## config.mk

```make
export PLATFORM = asap7
export DESIGN_NAME = alu_requester
export DESIGN_NICKNAME = d
export VERILOG_FILES = /design/src/rtl/alu_requester.sv
export SDC_FILE = /design/constraint.sdc
export NUM_CORES = 1
export LEC_CHECK = 0
export BUFFER_PORTS_ARGS = -buffer_cell BUFx2_ASAP7_75t_R
export CAP_MARGIN = 0
export CORE_ASPECT_RATIO = 0.5
export CORE_UTILIZATION = 40
export CORNER = WC
export CTS_BUF_LIST = BUFx16f_ASAP7_75t_R
export CTS_CLUSTER_SIZE = 10
export DETAILED_ROUTE_END_ITERATION = 12
export GPL_ROUTABILITY_DRIVEN = 0
export MAX_ROUTING_LAYER = M5
export SKIP_LAST_GASP = 1
export SYNTH_ARGS = -nofsm -noshare
export SYNTH_HDL_FRONTEND = slang
export SYNTH_SLANG_ARGS = --single-unit
```

## constraint.sdc

```tcl
# times in ps, capacitances in fF
create_clock -name clk -period 830 [get_ports clk]
set_input_delay 41.5 -clock clk [delete_from_list [all_inputs] [get_ports clk]]
set_output_delay 41.5 -clock clk [all_outputs]
set_load 1 [all_outputs]
```

## src/rtl/alu_requester.sv

```systemverilog
// ALU requester: queues ALU requests in a small FIFO, issues them
// one at a time to a combinational ALU and returns registered responses.
module alu_requester #(
    parameter int DEPTH = 4
) (
    input  logic       clk,
    input  logic       rst,
    input  logic       req_valid,
    output logic       req_ready,
    input  logic [2:0] req_op,
    input  logic [3:0] req_a,
    input  logic [3:0] req_b,
    output logic [2:0] alu_ctl,
    output logic [3:0] alu_a,
    output logic [3:0] alu_b,
    input  logic [3:0] alu_out,
    input  logic       alu_zero,
    input  logic       alu_ovf,
    output logic       rsp_valid,
    input  logic       rsp_ready,
    output logic [3:0] rsp_result,
    output logic       rsp_zero,
    output logic       rsp_ovf,
    output logic       rsp_err,
    output logic [7:0] op_count,
    output logic       ovf_sticky,
    input  logic       clr_stats
);

    localparam int AW = (DEPTH > 1) ? $clog2(DEPTH) : 1;
    localparam int CW = $clog2(DEPTH + 1);

    typedef enum logic [1:0] {
        S_IDLE = 2'd0,
        S_EXEC = 2'd1,
        S_RESP = 2'd2
    } state_t;

    state_t state_q, state_d;

    // FIFO storage and bookkeeping
    logic [10:0]   mem_q [DEPTH];
    logic [AW-1:0] wr_ptr_q, wr_ptr_d;
    logic [AW-1:0] rd_ptr_q, rd_ptr_d;
    logic [CW-1:0] cnt_q, cnt_d;

    logic          empty;
    logic          full;
    logic          push;
    logic          pop;
    logic [10:0]   head;
    logic [2:0]    head_op;
    logic          head_legal;

    // FSM control strobes
    logic          hs;
    logic          issue;
    logic          load_err;
    logic          capture;

    // Datapath registers
    logic [2:0]    alu_ctl_q;
    logic [3:0]    alu_a_q;
    logic [3:0]    alu_b_q;
    logic          rsp_valid_q;
    logic [3:0]    rsp_result_q;
    logic          rsp_zero_q;
    logic          rsp_ovf_q;
    logic          rsp_err_q;
    logic [7:0]    op_count_q;
    logic          ovf_sticky_q;

    assign empty     = (cnt_q == '0);
    assign full      = (cnt_q == CW'(DEPTH));
    assign req_ready = !full && !rst;
    assign push      = req_valid && req_ready;

    assign head    = mem_q[rd_ptr_q];
    assign head_op = head[10:8];

    // Legal control codes: AND, OR, ADD, SUB, SLT
    always_comb begin
        head_legal = 1'b0;
        case (head_op)
            3'b000, 3'b001, 3'b010,
            3'b110, 3'b111: head_legal = 1'b1;
            default:        head_legal = 1'b0;
        endcase
    end

    // FIFO pointer and occupancy next-state; a pop never frees room
    // for a same-cycle push because req_ready only looks at cnt_q
    always_comb begin
        wr_ptr_d = wr_ptr_q;
        rd_ptr_d = rd_ptr_q;
        cnt_d    = cnt_q;
        if (push) begin
            wr_ptr_d = wr_ptr_q + AW'(1);
        end
        if (pop) begin
            rd_ptr_d = rd_ptr_q + AW'(1);
        end
        case ({push, pop})
            2'b10:   cnt_d = cnt_q + CW'(1);
            2'b01:   cnt_d = cnt_q - CW'(1);
            default: cnt_d = cnt_q;
        endcase
    end

    // FIFO pointer and occupancy registers
    always_ff @(posedge clk) begin
        if (rst) begin
            wr_ptr_q <= '0;
            rd_ptr_q <= '0;
            cnt_q    <= '0;
        end else begin
            wr_ptr_q <= wr_ptr_d;
            rd_ptr_q <= rd_ptr_d;
            cnt_q    <= cnt_d;
        end
    end

    // FIFO payload write; contents are don't-care until pushed
    always_ff @(posedge clk) begin
        if (push) begin
            mem_q[wr_ptr_q] <= {req_op, req_a, req_b};
        end
    end

    // FSM state register
    always_ff @(posedge clk) begin
        if (rst) begin
            state_q <= S_IDLE;
        end else begin
            state_q <= state_d;
        end
    end

    // FSM next state: RESP chains straight into the next entry
    always_comb begin
        state_d = state_q;
        case (state_q)
            S_IDLE: begin
                if (!empty) begin
                    state_d = head_legal ? S_EXEC : S_RESP;
                end
            end
            S_EXEC: begin
                state_d = S_RESP;
            end
            S_RESP: begin
                if (rsp_ready) begin
                    if (!empty) begin
                        state_d = head_legal ? S_EXEC : S_RESP;
                    end else begin
                        state_d = S_IDLE;
                    end
                end
            end
            default: begin
                state_d = S_IDLE;
            end
        endcase
    end

    // FSM outputs: pop/issue/error-load/capture strobes
    always_comb begin
        hs       = 1'b0;
        pop      = 1'b0;
        issue    = 1'b0;
        load_err = 1'b0;
        capture  = 1'b0;
        case (state_q)
            S_IDLE: begin
                pop = !empty;
            end
            S_EXEC: begin
                capture = 1'b1;
            end
            S_RESP: begin
                hs  = rsp_ready;
                pop = rsp_ready && !empty;
            end
            default: begin
                pop = 1'b0;
            end
        endcase
        issue    = pop && head_legal;
        load_err = pop && !head_legal;
    end

    // ALU operand registers hold the last issued request
    always_ff @(posedge clk) begin
        if (rst) begin
            alu_ctl_q <= '0;
            alu_a_q   <= '0;
            alu_b_q   <= '0;
        end else if (issue) begin
            alu_ctl_q <= head[10:8];
            alu_a_q   <= head[7:4];
            alu_b_q   <= head[3:0];
        end
    end

    // Response payload: ALU capture or illegal-op error
    always_ff @(posedge clk) begin
        if (rst) begin
            rsp_result_q <= '0;
            rsp_zero_q   <= 1'b0;
            rsp_ovf_q    <= 1'b0;
            rsp_err_q    <= 1'b0;
        end else if (capture) begin
            rsp_result_q <= alu_out;
            rsp_zero_q   <= alu_zero;
            rsp_ovf_q    <= alu_ovf;
            rsp_err_q    <= 1'b0;
        end else if (load_err) begin
            rsp_result_q <= '0;
            rsp_zero_q   <= 1'b0;
            rsp_ovf_q    <= 1'b0;
            rsp_err_q    <= 1'b1;
        end
    end

    // Response valid: raised on a new payload, dropped on handshake
    always_ff @(posedge clk) begin
        if (rst) begin
            rsp_valid_q <= 1'b0;
        end else if (capture || load_err) begin
            rsp_valid_q <= 1'b1;
        end else if (hs) begin
            rsp_valid_q <= 1'b0;
        end
    end

    // Statistics; clear wins over a same-cycle update
    always_ff @(posedge clk) begin
        if (rst || clr_stats) begin
            op_count_q   <= '0;
            ovf_sticky_q <= 1'b0;
        end else begin
            if (hs && !rsp_err_q && (op_count_q != 8'hFF)) begin
                op_count_q <= op_count_q + 8'd1;
            end
            if (capture && alu_ovf) begin
                ovf_sticky_q <= 1'b1;
            end
        end
    end

    assign alu_ctl    = alu_ctl_q;
    assign alu_a      = alu_a_q;
    assign alu_b      = alu_b_q;
    assign rsp_valid  = rsp_valid_q;
    assign rsp_result = rsp_result_q;
    assign rsp_zero   = rsp_zero_q;
    assign rsp_ovf    = rsp_ovf_q;
    assign rsp_err    = rsp_err_q;
    assign op_count   = op_count_q;
    assign ovf_sticky = ovf_sticky_q;

endmodule
```

==> results.md, run 1 <==
* Reg clk slew, reported paths at about 16 ps
* DRT Pass-1 Iters at 4
* Syn_nets at 450
* Core Area at 134.3 µm²
* Starting Density at 0.4109
* Setup TNS at 0 ps
* Clock latency on the worst-skew pair at 66 ps
* Grt total ovfl at 0
* Status: completed
* Setup Skew at 5.007 ps
* Sw frac at 0.2999
* Synth cell types at 33
* Crit path capture type: register
* Ys flop type: DFFHQNx1
* Int Pwr at roughly 0.00027 W
* Clock root buffer: BUFx16f
* Async S/R FF share, synth at 0
* Syn_area_per_cell at 0.1289 µm²
* Share of cells above drive strength 1 at 0.3109
* Comb power frac at 0.322
* Max Slew Vio Count at 0
* Via density at about 6.4
* Initial DRC Count at between 100 and 150
* Fin crit period at 547.7 ps
* Clock Power Share at 0.255
* DRT M2 WL at between 400 and 500 µm
* Hold crit path type: in -> reg
* Average routed wire per standard cell at about 1.7 µm
* Sequential-to-total area share from yosys stat at 0.4387
* Worst-path cell chain: INVx4 -> AO211x2 -> OA211x2 -> AO211x2 -> NAND2x1 -> OA211x2
* Critical path's slowest cell: DFFHQNx2
* Die ar. at 191.7 µm²
* ANT cells at 0
* Fillers at roughly 700
* R2R setup slack at 282 ps
* Max IR drop VDD at 3.027 mV
* Footprint of the multi-input gates at 24.86 µm²
* Tightest Pin Transition at 221.9 ps
* Mapped cell area at 55.17 µm²
* Seq cells post-synth at 83
* Worst path required time at 885 ps
* Vias at 3,351
* FMAX at 1826 MHz
* Leak at 750.6 nW
* CP max FO at 35
* Sinks on Clock Net at slightly above 80
* Wire length on M3 at 376 µm
* Reg2reg path depth at 6
* Ports at 51
* Chip height at 10.30 µm
* Nets at between 400 and 500
* Input/output buffers at 50
* Worst slew margin relative to its limit at 0.3066
* Vias in the first global route at 3,125
* Die width at 18.61 µm
* Crit path DAT at 603 ps
* Max Cap Viol at 0
* Seq pwr share at 0.423
* DP HPWL at 636 µm
* WS Path Type: reg -> reg
* Reg area at 24.22 µm²
* Maximum buffer depth of the clock tree at 2
* Hold Fails Final Rpt at 0
* Residual DRC at 0
* Post-CTS resize count at 0
* Synth area leader: DFFHQNx1
* Overall power at 0.0003932 W
* Synth area leaders: DFFHQNx1, AO21x1, NOR2x1
* Aggregate global-route resource usage at 0.07642
* Htree depth at 3
* Share of the synthesized area in the top cell type at 0.4387
* Startpoint Class: register
* Area growth syn-to-layout at 10.07%
* Final setup violation count at 0
* Drt total wl at between 800 and 900 µm
* RSZ-0062 raised after global routing: no
* Final period utilization at 0.6599
* ANT nets after route at 0
* Pwr per Cell Area at 6475 nW/µm²
* M4 wire len at 56 µm
* CP peak stage delay at 175 ps
* # rows at 30
* Warnings, synthesis at 1
* Hold path depth at 2
* NetSw at 0.0001179 W
* First-pass GRT wire length at 1.466 mm
* Post-synthesis instance total at 428
* Num CTS Buffers at 9
* Largest net degree at the start of global routing at 36
* CTS tree: done
==> logic make-up after synthesis <==
group / synth area share
xor gates and xnor gates: 0.01453
buffers and inverters: 0.1107
and+or+nand+nor: 0.2075
AOI/OAI and AO/OA: 0.2286
DFF: 0.4387
==> per-stage QoR <==
stage	worst slack [ps]	cell area (µm²)	hold WS [ps]	utilization	instances
floorplan	388.2	55.17	35.29	-	428
global placement	297.3	57.23	64.21	0.4262	503
detailed placement	288.1	57.23	64.87	0.4262	503
CTS	288.3	60.73	13.10	0.4522	520
global route	262.8	60.73	12.55	0.4522	520
finish	282.3	60.73	13.25	0.4522	520
==> registers in the layout, indices dropped and copies added, names as in the netlist, 2 cells and up, named ones only <==
| name | count |
|---|---|
| rd_ptr_q | 2 |
| rsp_result | 4 |
| wr_ptr_q | 2 |
| state_q | 2 |
| cnt_q | 3 |
| op_count | 8 |
| mem_q | 44 |
| alu_ctl | 3 |
| alu_a | 4 |
| alu_b | 4 |
==> routing by layer <==
| layer | global-route usage | vias to the layer above | part of all wire |
|---|---|---|---|
| M3 | 0.1019 | 118 | 0.42 |
| M6 | - | 0 | 0 |
| M5 | 0.01756 | 0 | 0.031 |
| M1 | - | 1449 | - |
| M2 | 0.1450 | 1749 | 0.48 |
| M7 | - | - | 0 |
| M4 | 0.02460 | 35 | 0.063 |
==> power groups by stage <==
stage	Clock (W)	Combinational [W]	Sequential (W)
floorplan	0	0.000127	0.000163
global placement	0	0.000126	0.000170
detailed placement	0	0.000127	0.000169
CTS	0.000101	0.000128	0.000167
global route	0.000104	0.000135	0.000169
finish	0.000100	0.000127	0.000166
==> critical path: cells and delay by family, from the launching register on <==
family	cells	cell delay, ps
simple gates	1	23
buf+inv	1	62
flops	1	175
compound gates	4	262
==> repair_timing <==
item,in CTS,in global routing
endpoints found under the setup margin,0,0
endpoints found under the hold margin,1,0
hold buffers,1,0
setup buffers,0,0
==> cell type report <==
class | count | area share
inverter | 54 | 0.04058
tap | 60 | 0.02881
multi-input combinational | 252 | 0.4094
timing repair buffer | 55 | 0.06603
clock buffer | 9 | 0.04754
clock inverter | 7 | 0.008884
sequential | 83 | 0.3988
==> final timing paths <==
kind                  to        start
max             alu_a[2]     register
min reg2reg  op_count[7]  op_count[7]
max reg2reg     alu_a[2]     register
min          op_count[7]          rst
==> cell usage after synthesis (all sizes together), types with 4 or more instances <==
cell type,n
AO32,6
XNOR2,4
INV,54
AND3,10
BUF,39
NAND2,32
AO21,58
DFFHQN,83
OA211,25
OA21,10
OR2,9
OAI21,11
NOR2,49
OR3,7
AND2,13
==> cells in the final DEF, fill, tap and decap left out, types with 2 or more instances in the layout <==
master and count:
DFFHQNx1 82, AO21x1 58, BUFx2 55, INVx1 50, NOR2x1 49, NAND2x1 32
OA211x2 25, AND2x2 12, OAI21x1 11, OA21x2 10, OR2x2 9, BUFx16f 9
AND3x1 8, OR3x1 7, AO32x1 6, INVx2 5, XNOR2x2 4, INVx3 3
OR4x1 3, AO211x2 3, AOI211x1 3, OR5x1 3, AND3x2 2, AND4x1 2
No activity file was read; power rests on OpenSTA's default activity.
==> inputs of run 2 (changes only) <==
--- a/config.mk
+++ b/config.mk
@@ -5,6 +5,7 @@
 export SDC_FILE = /design/constraint.sdc
 export NUM_CORES = 1
 export LEC_CHECK = 0
+export ABC_AREA = 1
 export BUFFER_PORTS_ARGS = -buffer_cell BUFx2_ASAP7_75t_R
 export CAP_MARGIN = 0
 export CORE_ASPECT_RATIO = 0.5
==> constraint.sdc (replaced) <==
# times in ps, capacitances in fF
create_clock -name clk -period 540 [get_ports clk]
set_input_delay 27 -clock clk [delete_from_list [all_inputs] [get_ports clk]]
set_output_delay 27 -clock clk [all_outputs]
set_load 1 [all_outputs]
==> run 2 against run 1 <==
  * Via count up 5.6%
  * Sequential cell count is the same
  * Sequential power increased by 64%
  * Hold slack lost 12 ps
  * Maximum frequency up 15%
==> results.md, run 2 <==
* Hold buffers post-CTS at 5
* Async S/R FF share, synth at 0
* FMAX at 2104 MHz
* ANT nets after route at 0
* Vias at approximately 3.5k
* First-pass GRT wire length at 1.555 mm
* Hold Fails Final Rpt at 0
* Input/output buffers at 50
* Via density at between 6 and 7
* Initial DRC Count at 95
* Dpl cells at 528
* Max Slew Vio Count at 0
* Grt total ovfl at 0
* Nets at 511
* DRT Pass-1 Iters at 4
* Sequential-to-total area share from yosys stat at 0.4258
* R2R setup slack at 65 ps
* Final cell count without fillers at between 500 and 600
* Worst path required time at 580 ps
* Htree depth at 3
* Startpoint Class: register
* Synth area leaders: DFFHQNx1, NOR2x1, NAND2x1
* Final setup violation count at 0
* Xor/xnor share of the synthesized area at 0.01411
* DP HPWL at about 660 µm
* Clock root buffer: BUFx16f
* Ys flop type: DFFHQNx1
* Die width at 18.86 µm
* Average routed wire per standard cell at 1.673 µm
* Chip height at ~10 µm
* Fin crit period at 475.4 ps
* WS Path Type: reg -> reg
* Max IR drop VDD at 3.913 mV
* Setup TNS at 0 ps
* Die ar. at 196.7 µm²
* Maximum buffer depth of the clock tree at 2
* Leak at 771.1 nW
* Clock latency on the worst-skew pair at 68 ps
* Worst slew margin relative to its limit at 0.4576
* CTS tree: done
* Syn_area_per_cell at 0.1316 µm²
* Post-synthesis simple-gate area fraction at 0.2488
* Leading cell type in the layout, fill and taps excluded: DFFHQNx1
* Crit path DAT at 515 ps
* Core Area at 136.0 µm²
* Post-CTS setup buffers at 0
* Sinks on Clock Net at between 80 and 90
* Num CTS Buffers at 9
* Ports at 51
* Mapped cell area at 56.85 µm²
* Aggregate global-route resource usage at 0.07956
* Synth area leader: DFFHQNx1
* Post-CTS resize count at 0
* Synth cell types at 29
* ANT cells at 0
* Share of cells above drive strength 1 at 0.2409
* Area fraction in compound gates after synthesis at 0.2326
* CP max FO at 23
* Fillers at 740
* Drt total wl at 927 µm
* Tightest Pin Transition at 173.6 ps
* Pwr per Cell Area at approximately 11,000 nW/µm²
* Final period utilization at 0.8803
* # rows at 30
* Largest net degree at the start of global routing at 24
* Max FFs per register at 44
* RSZ-0062 raised after global routing: no
* Warnings, synthesis at 1
* Commonest non-fill, non-tap cells in the layout: DFFHQNx1, NOR2x1, BUFx2
* Area growth syn-to-layout at 14.49%
* Syn_nets at 454
* Setup Skew at 6.536 ps
* Main combinational cell family by area after synthesis: simple AND/OR/NAND/NOR gates
* Starting Density at 0.4179
* Seq cells post-synth at 83
* Status: completed
* Vias in the first global route at ~3.4k
* Largest reg by FF count: mem_q
* Adder-cell area share of the yosys netlist at 0
* Share of the synthesized area in the top cell type at 0.4258
* Crit path capture type: register
* Residual DRC at 0
* Hold crit path type: in -> reg
* Reg clk slew, reported paths at 16 ps
* Count leader, synth: DFFHQNx1
* Top post-synthesis cells by count: DFFHQNx1, NOR2x1, NAND2x1
* Max Cap Viol at 0
* Post-synthesis instance total at approximately 430
==> run 2: final cells by class <==
| class | instances | area, µm² | share of cell area |
|---|---|---|---|
| Inverter | 47 | 2.216 | 0.03405 |
| Timing Repair Buffer | 66 | 4.841 | 0.07437 |
| Clock buffer | 11 | 3.528 | 0.05421 |
| Sequential cell | 83 | 24.22 | 0.3721 |
| Tap cell | 60 | 1.750 | 0.02688 |
| Clock inverter | 5 | 0.3645 | 0.005600 |
| Multi-Input combinational cell | 282 | 28.17 | 0.4328 |
==> run 2: path summary, 6_finish.rpt <==
path              cells past startpoint             to       start
hold / removal                        3  rsp_result[3]  alu_out[3]
setup reg to reg                      9       alu_a[2]    register
hold reg to reg                       1       alu_b[2]    alu_b[2]
setup / recovery                      9       alu_a[2]    register
==> run 2: kinds of logic after synthesis <==
kind of cell / Yosys count
compound gates: 126
xor+xnor: 5
buf+inv: 67
flops: 83
simple gates: 151
==> run 2: critical path, cell delays in order (launching register included) <==
cell and delay, ps:
DFFHQNx2 119, BUFx3 75, OAI21x1 31, NOR2x1 22, NOR2x1 30, AOI21x1 21
OAI21x1 19, BUFx3 70, OAI21x1 31, AOI21x1 24
==> run 2: metal layers <==
metal,global-route usage,vias to the layer above,part of all wire,wire length (µm)
M4,0.02694,37,0.054,50
M5,0.01838,0,0.030,28
M1,-,1507,-,-
M3,0.1058,107,0.43,401
M6,-,0,0,0
M7,-,-,0,0
M2,0.1488,1886,0.48,447
==> run 2: metrics by stage <==
step	total power (W)	cell area [µm²]	hold WS, ps	utilization	setup slack (ps)
floorplan	0.0004915	56.85	39.72	-	97.51
global placement	0.0005165	60.46	70.33	0.4445	69.99
detailed placement	0.0005171	60.46	71.09	0.4445	65.49
CTS	0.0006896	64.72	0.07046	0.4758	64.86
global route	0.0007111	65.09	0.1853	0.4785	37.46
finish	0.0006848	65.09	1.011	0.4785	64.64
==> run 2: power breakdown <==
| part | internal, W | switching [W] |
|---|---|---|
| Clock | 0.000112 | 0.0000607 |
| Sequential | 0.000232 | 0.0000400 |
| Combinational | 0.000110 | 0.000130 |
==> inputs of run 3 (changes only) <==
==> constraint.sdc (replaced) <==
# times in ps, capacitances in fF
create_clock -name clk -period 600 [get_ports clk]
set_input_delay 30 -clock clk [delete_from_list [all_inputs] [get_ports clk]]
set_output_delay 30 -clock clk [all_outputs]
set_load 1 [all_outputs]
==> run 3 against run 2 <==
  * Hold slack better by 1.6 ps
  * Sequential cell count stayed put
  * Sequential share of layout area is 0.50 points higher
  * Global-route usage is 0.12 points higher
  * Highest routed layer unchanged
==> results.md, run 3 (synthesized netlist as in run 2, its figures left out) <==
* Status: completed
* Commonest non-fill, non-tap cells in the layout: DFFHQNx1, NOR2x1, NAND2x1
* Max FFs per register at 44
* Largest net degree at the start of global routing at 24
* Starting Density at 0.4179
* Hold endpoint: mem_q[0][4]
* Final cell count without fillers at 541
* Setup Skew at 5.409 ps
* CTS tree: done
* M4 usage at 0.02379
* Num CTS Buffers at 9
* Largest reg by FF count: mem_q
* FMAX at about 1900 MHz
* Hold crit path type: in -> reg
* CP max FO at 23
* Final setup violation count at 0
* Nets at 498
* Via density at 6.445
* Tightest Pin Transition at roughly 180 ps
* Grt total ovfl at 0
* Startpoint Class: register
* Area growth syn-to-layout at 12.98%
* HP Start: req_a[0]
* Htree depth at 3
* Crit path DAT at 557 ps
* Reg clk slew, reported paths at 19 ps
* Overall power at 0.0006187 W
* Die width at between 15 and 20 µm
* DP HPWL at 657.8 µm
* Input/output buffers at 50
* Clock latency on the worst-skew pair at 67 ps
* Chip height at 10.43 µm
* Core Area at 136.0 µm²
* Hold buffers post-CTS at 0
* Final period utilization at 0.8611
* Worst path required time at roughly 640 ps
* Grt M3 use at 0.1064
* Post-CTS setup buffers at 0
* M2 Use GR at 0.1536
* Leak at about 760 nW
* Ports at 51
* Reg2reg path depth at 9
* Average routed wire per standard cell at 1.728 µm
* Leading cell type in the layout, fill and taps excluded: DFFHQNx1
* Hold Fails Final Rpt at 0
* WS Path Type: reg -> reg
* Reg-to-Reg End: alu_a[1]
* Maximum buffer depth of the clock tree at 2
* DRT Pass-1 Iters at 2
* Dpl cells at 525
* Post-CTS resize count at 0
* Vias in the first global route at approximately 3.3k
* Sinks on Clock Net at 83
* RSZ-0062 raised after global routing: no
* Worst slew margin relative to its limit at 0.4436
* Aggregate global-route resource usage at 0.08076
* Fin crit period at ~520 ps
* Share of cells above drive strength 1 at 0.2225
* Pwr per Cell Area at 9634 nW/µm²
* # rows at 30
* Clock root buffer: BUFx16f
* Die ar. at 196.7 µm²
* Setup TNS at 0 ps
* First-pass GRT wire length at 1.582 mm
* Hold path depth at 2
* Min Hold Slack at approximately 2.6 ps
* Initial DRC Count at 39
* Residual DRC at 0
* Max Slew Vio Count at 0
* R2R setup slack at roughly 83 ps
* Drt total wl at 935 µm
* Vias at between 3k and 4k
* Max Cap Viol at 0
* Crit path capture type: register
* Max IR drop VDD at between 3 and 4 mV
* ANT nets after route at 0
* ANT cells at 0
* Most used routing layer: M2
-- run 3: cell count changes in the layout (fill, tap and decap cells not counted), sizes merged --
cell  before  now
BUF       77   64
-- run 3: per-stage QoR --
step             util  setup WS, ps  cell area (µm²)
4_1_cts        0.4721         82.86            64.22
2_1_floorplan       -         157.5            56.85
5_1_grt        0.4721         57.67            64.22
3_3_place_gp   0.4428         88.97            60.23
6_report       0.4721         83.35            64.22
3_5_place_dp   0.4428         85.61            60.23
-- run 3: worst max-delay path by stage --
stage / end / slack [ps] / cells after the start
global route: rsp_result[0] / 58 / 9
CTS: alu_a[2] / 83 / 9
global placement: alu_b[2] / 89 / 9
floorplan: alu_ctl[0] / 158 / 9
finish: alu_a[1] / 83 / 9
detailed placement: alu_a[2] / 86 / 9
-- run 3: report_power, final --
group	internal, W	switching (W)
clock network	0.000102	0.0000571
logic	0.0000968	0.000119
registers	0.000208	0.0000345
total	0.000407	0.000211
-- run 3: cell type report --
type                            count  area, µm²
Clock buffer                       11      3.528
Clock inverter                      5     0.4666
Multi-Input combinational cell    282      28.17
Fill cell                         708      71.81
Tap cell                           60      1.750
Inverter                           47      2.216
Timing Repair Buffer               53      3.878
Sequential cell                    83      24.22
-- run 3: routing by layer --
layer | up-vias | wire, µm
M1 | 1481 | -
M3 | 109 | 395
M5 | 0 | 32
M7 | - | 0
M2 | 1861 | 455
M4 | 36 | 51
M6 | 0 | 0
-- run 3: critical path, cell delays in order, from the launching register on --
cell and delay (ps):
DFFHQNx2 91, BUFx2 105, OAI21x1 46, NOR2x1 32
NOR2x2 29, AND2x2 37, OAI21x1 18, BUFx3 69
OAI21x1 31, AOI21x1 23
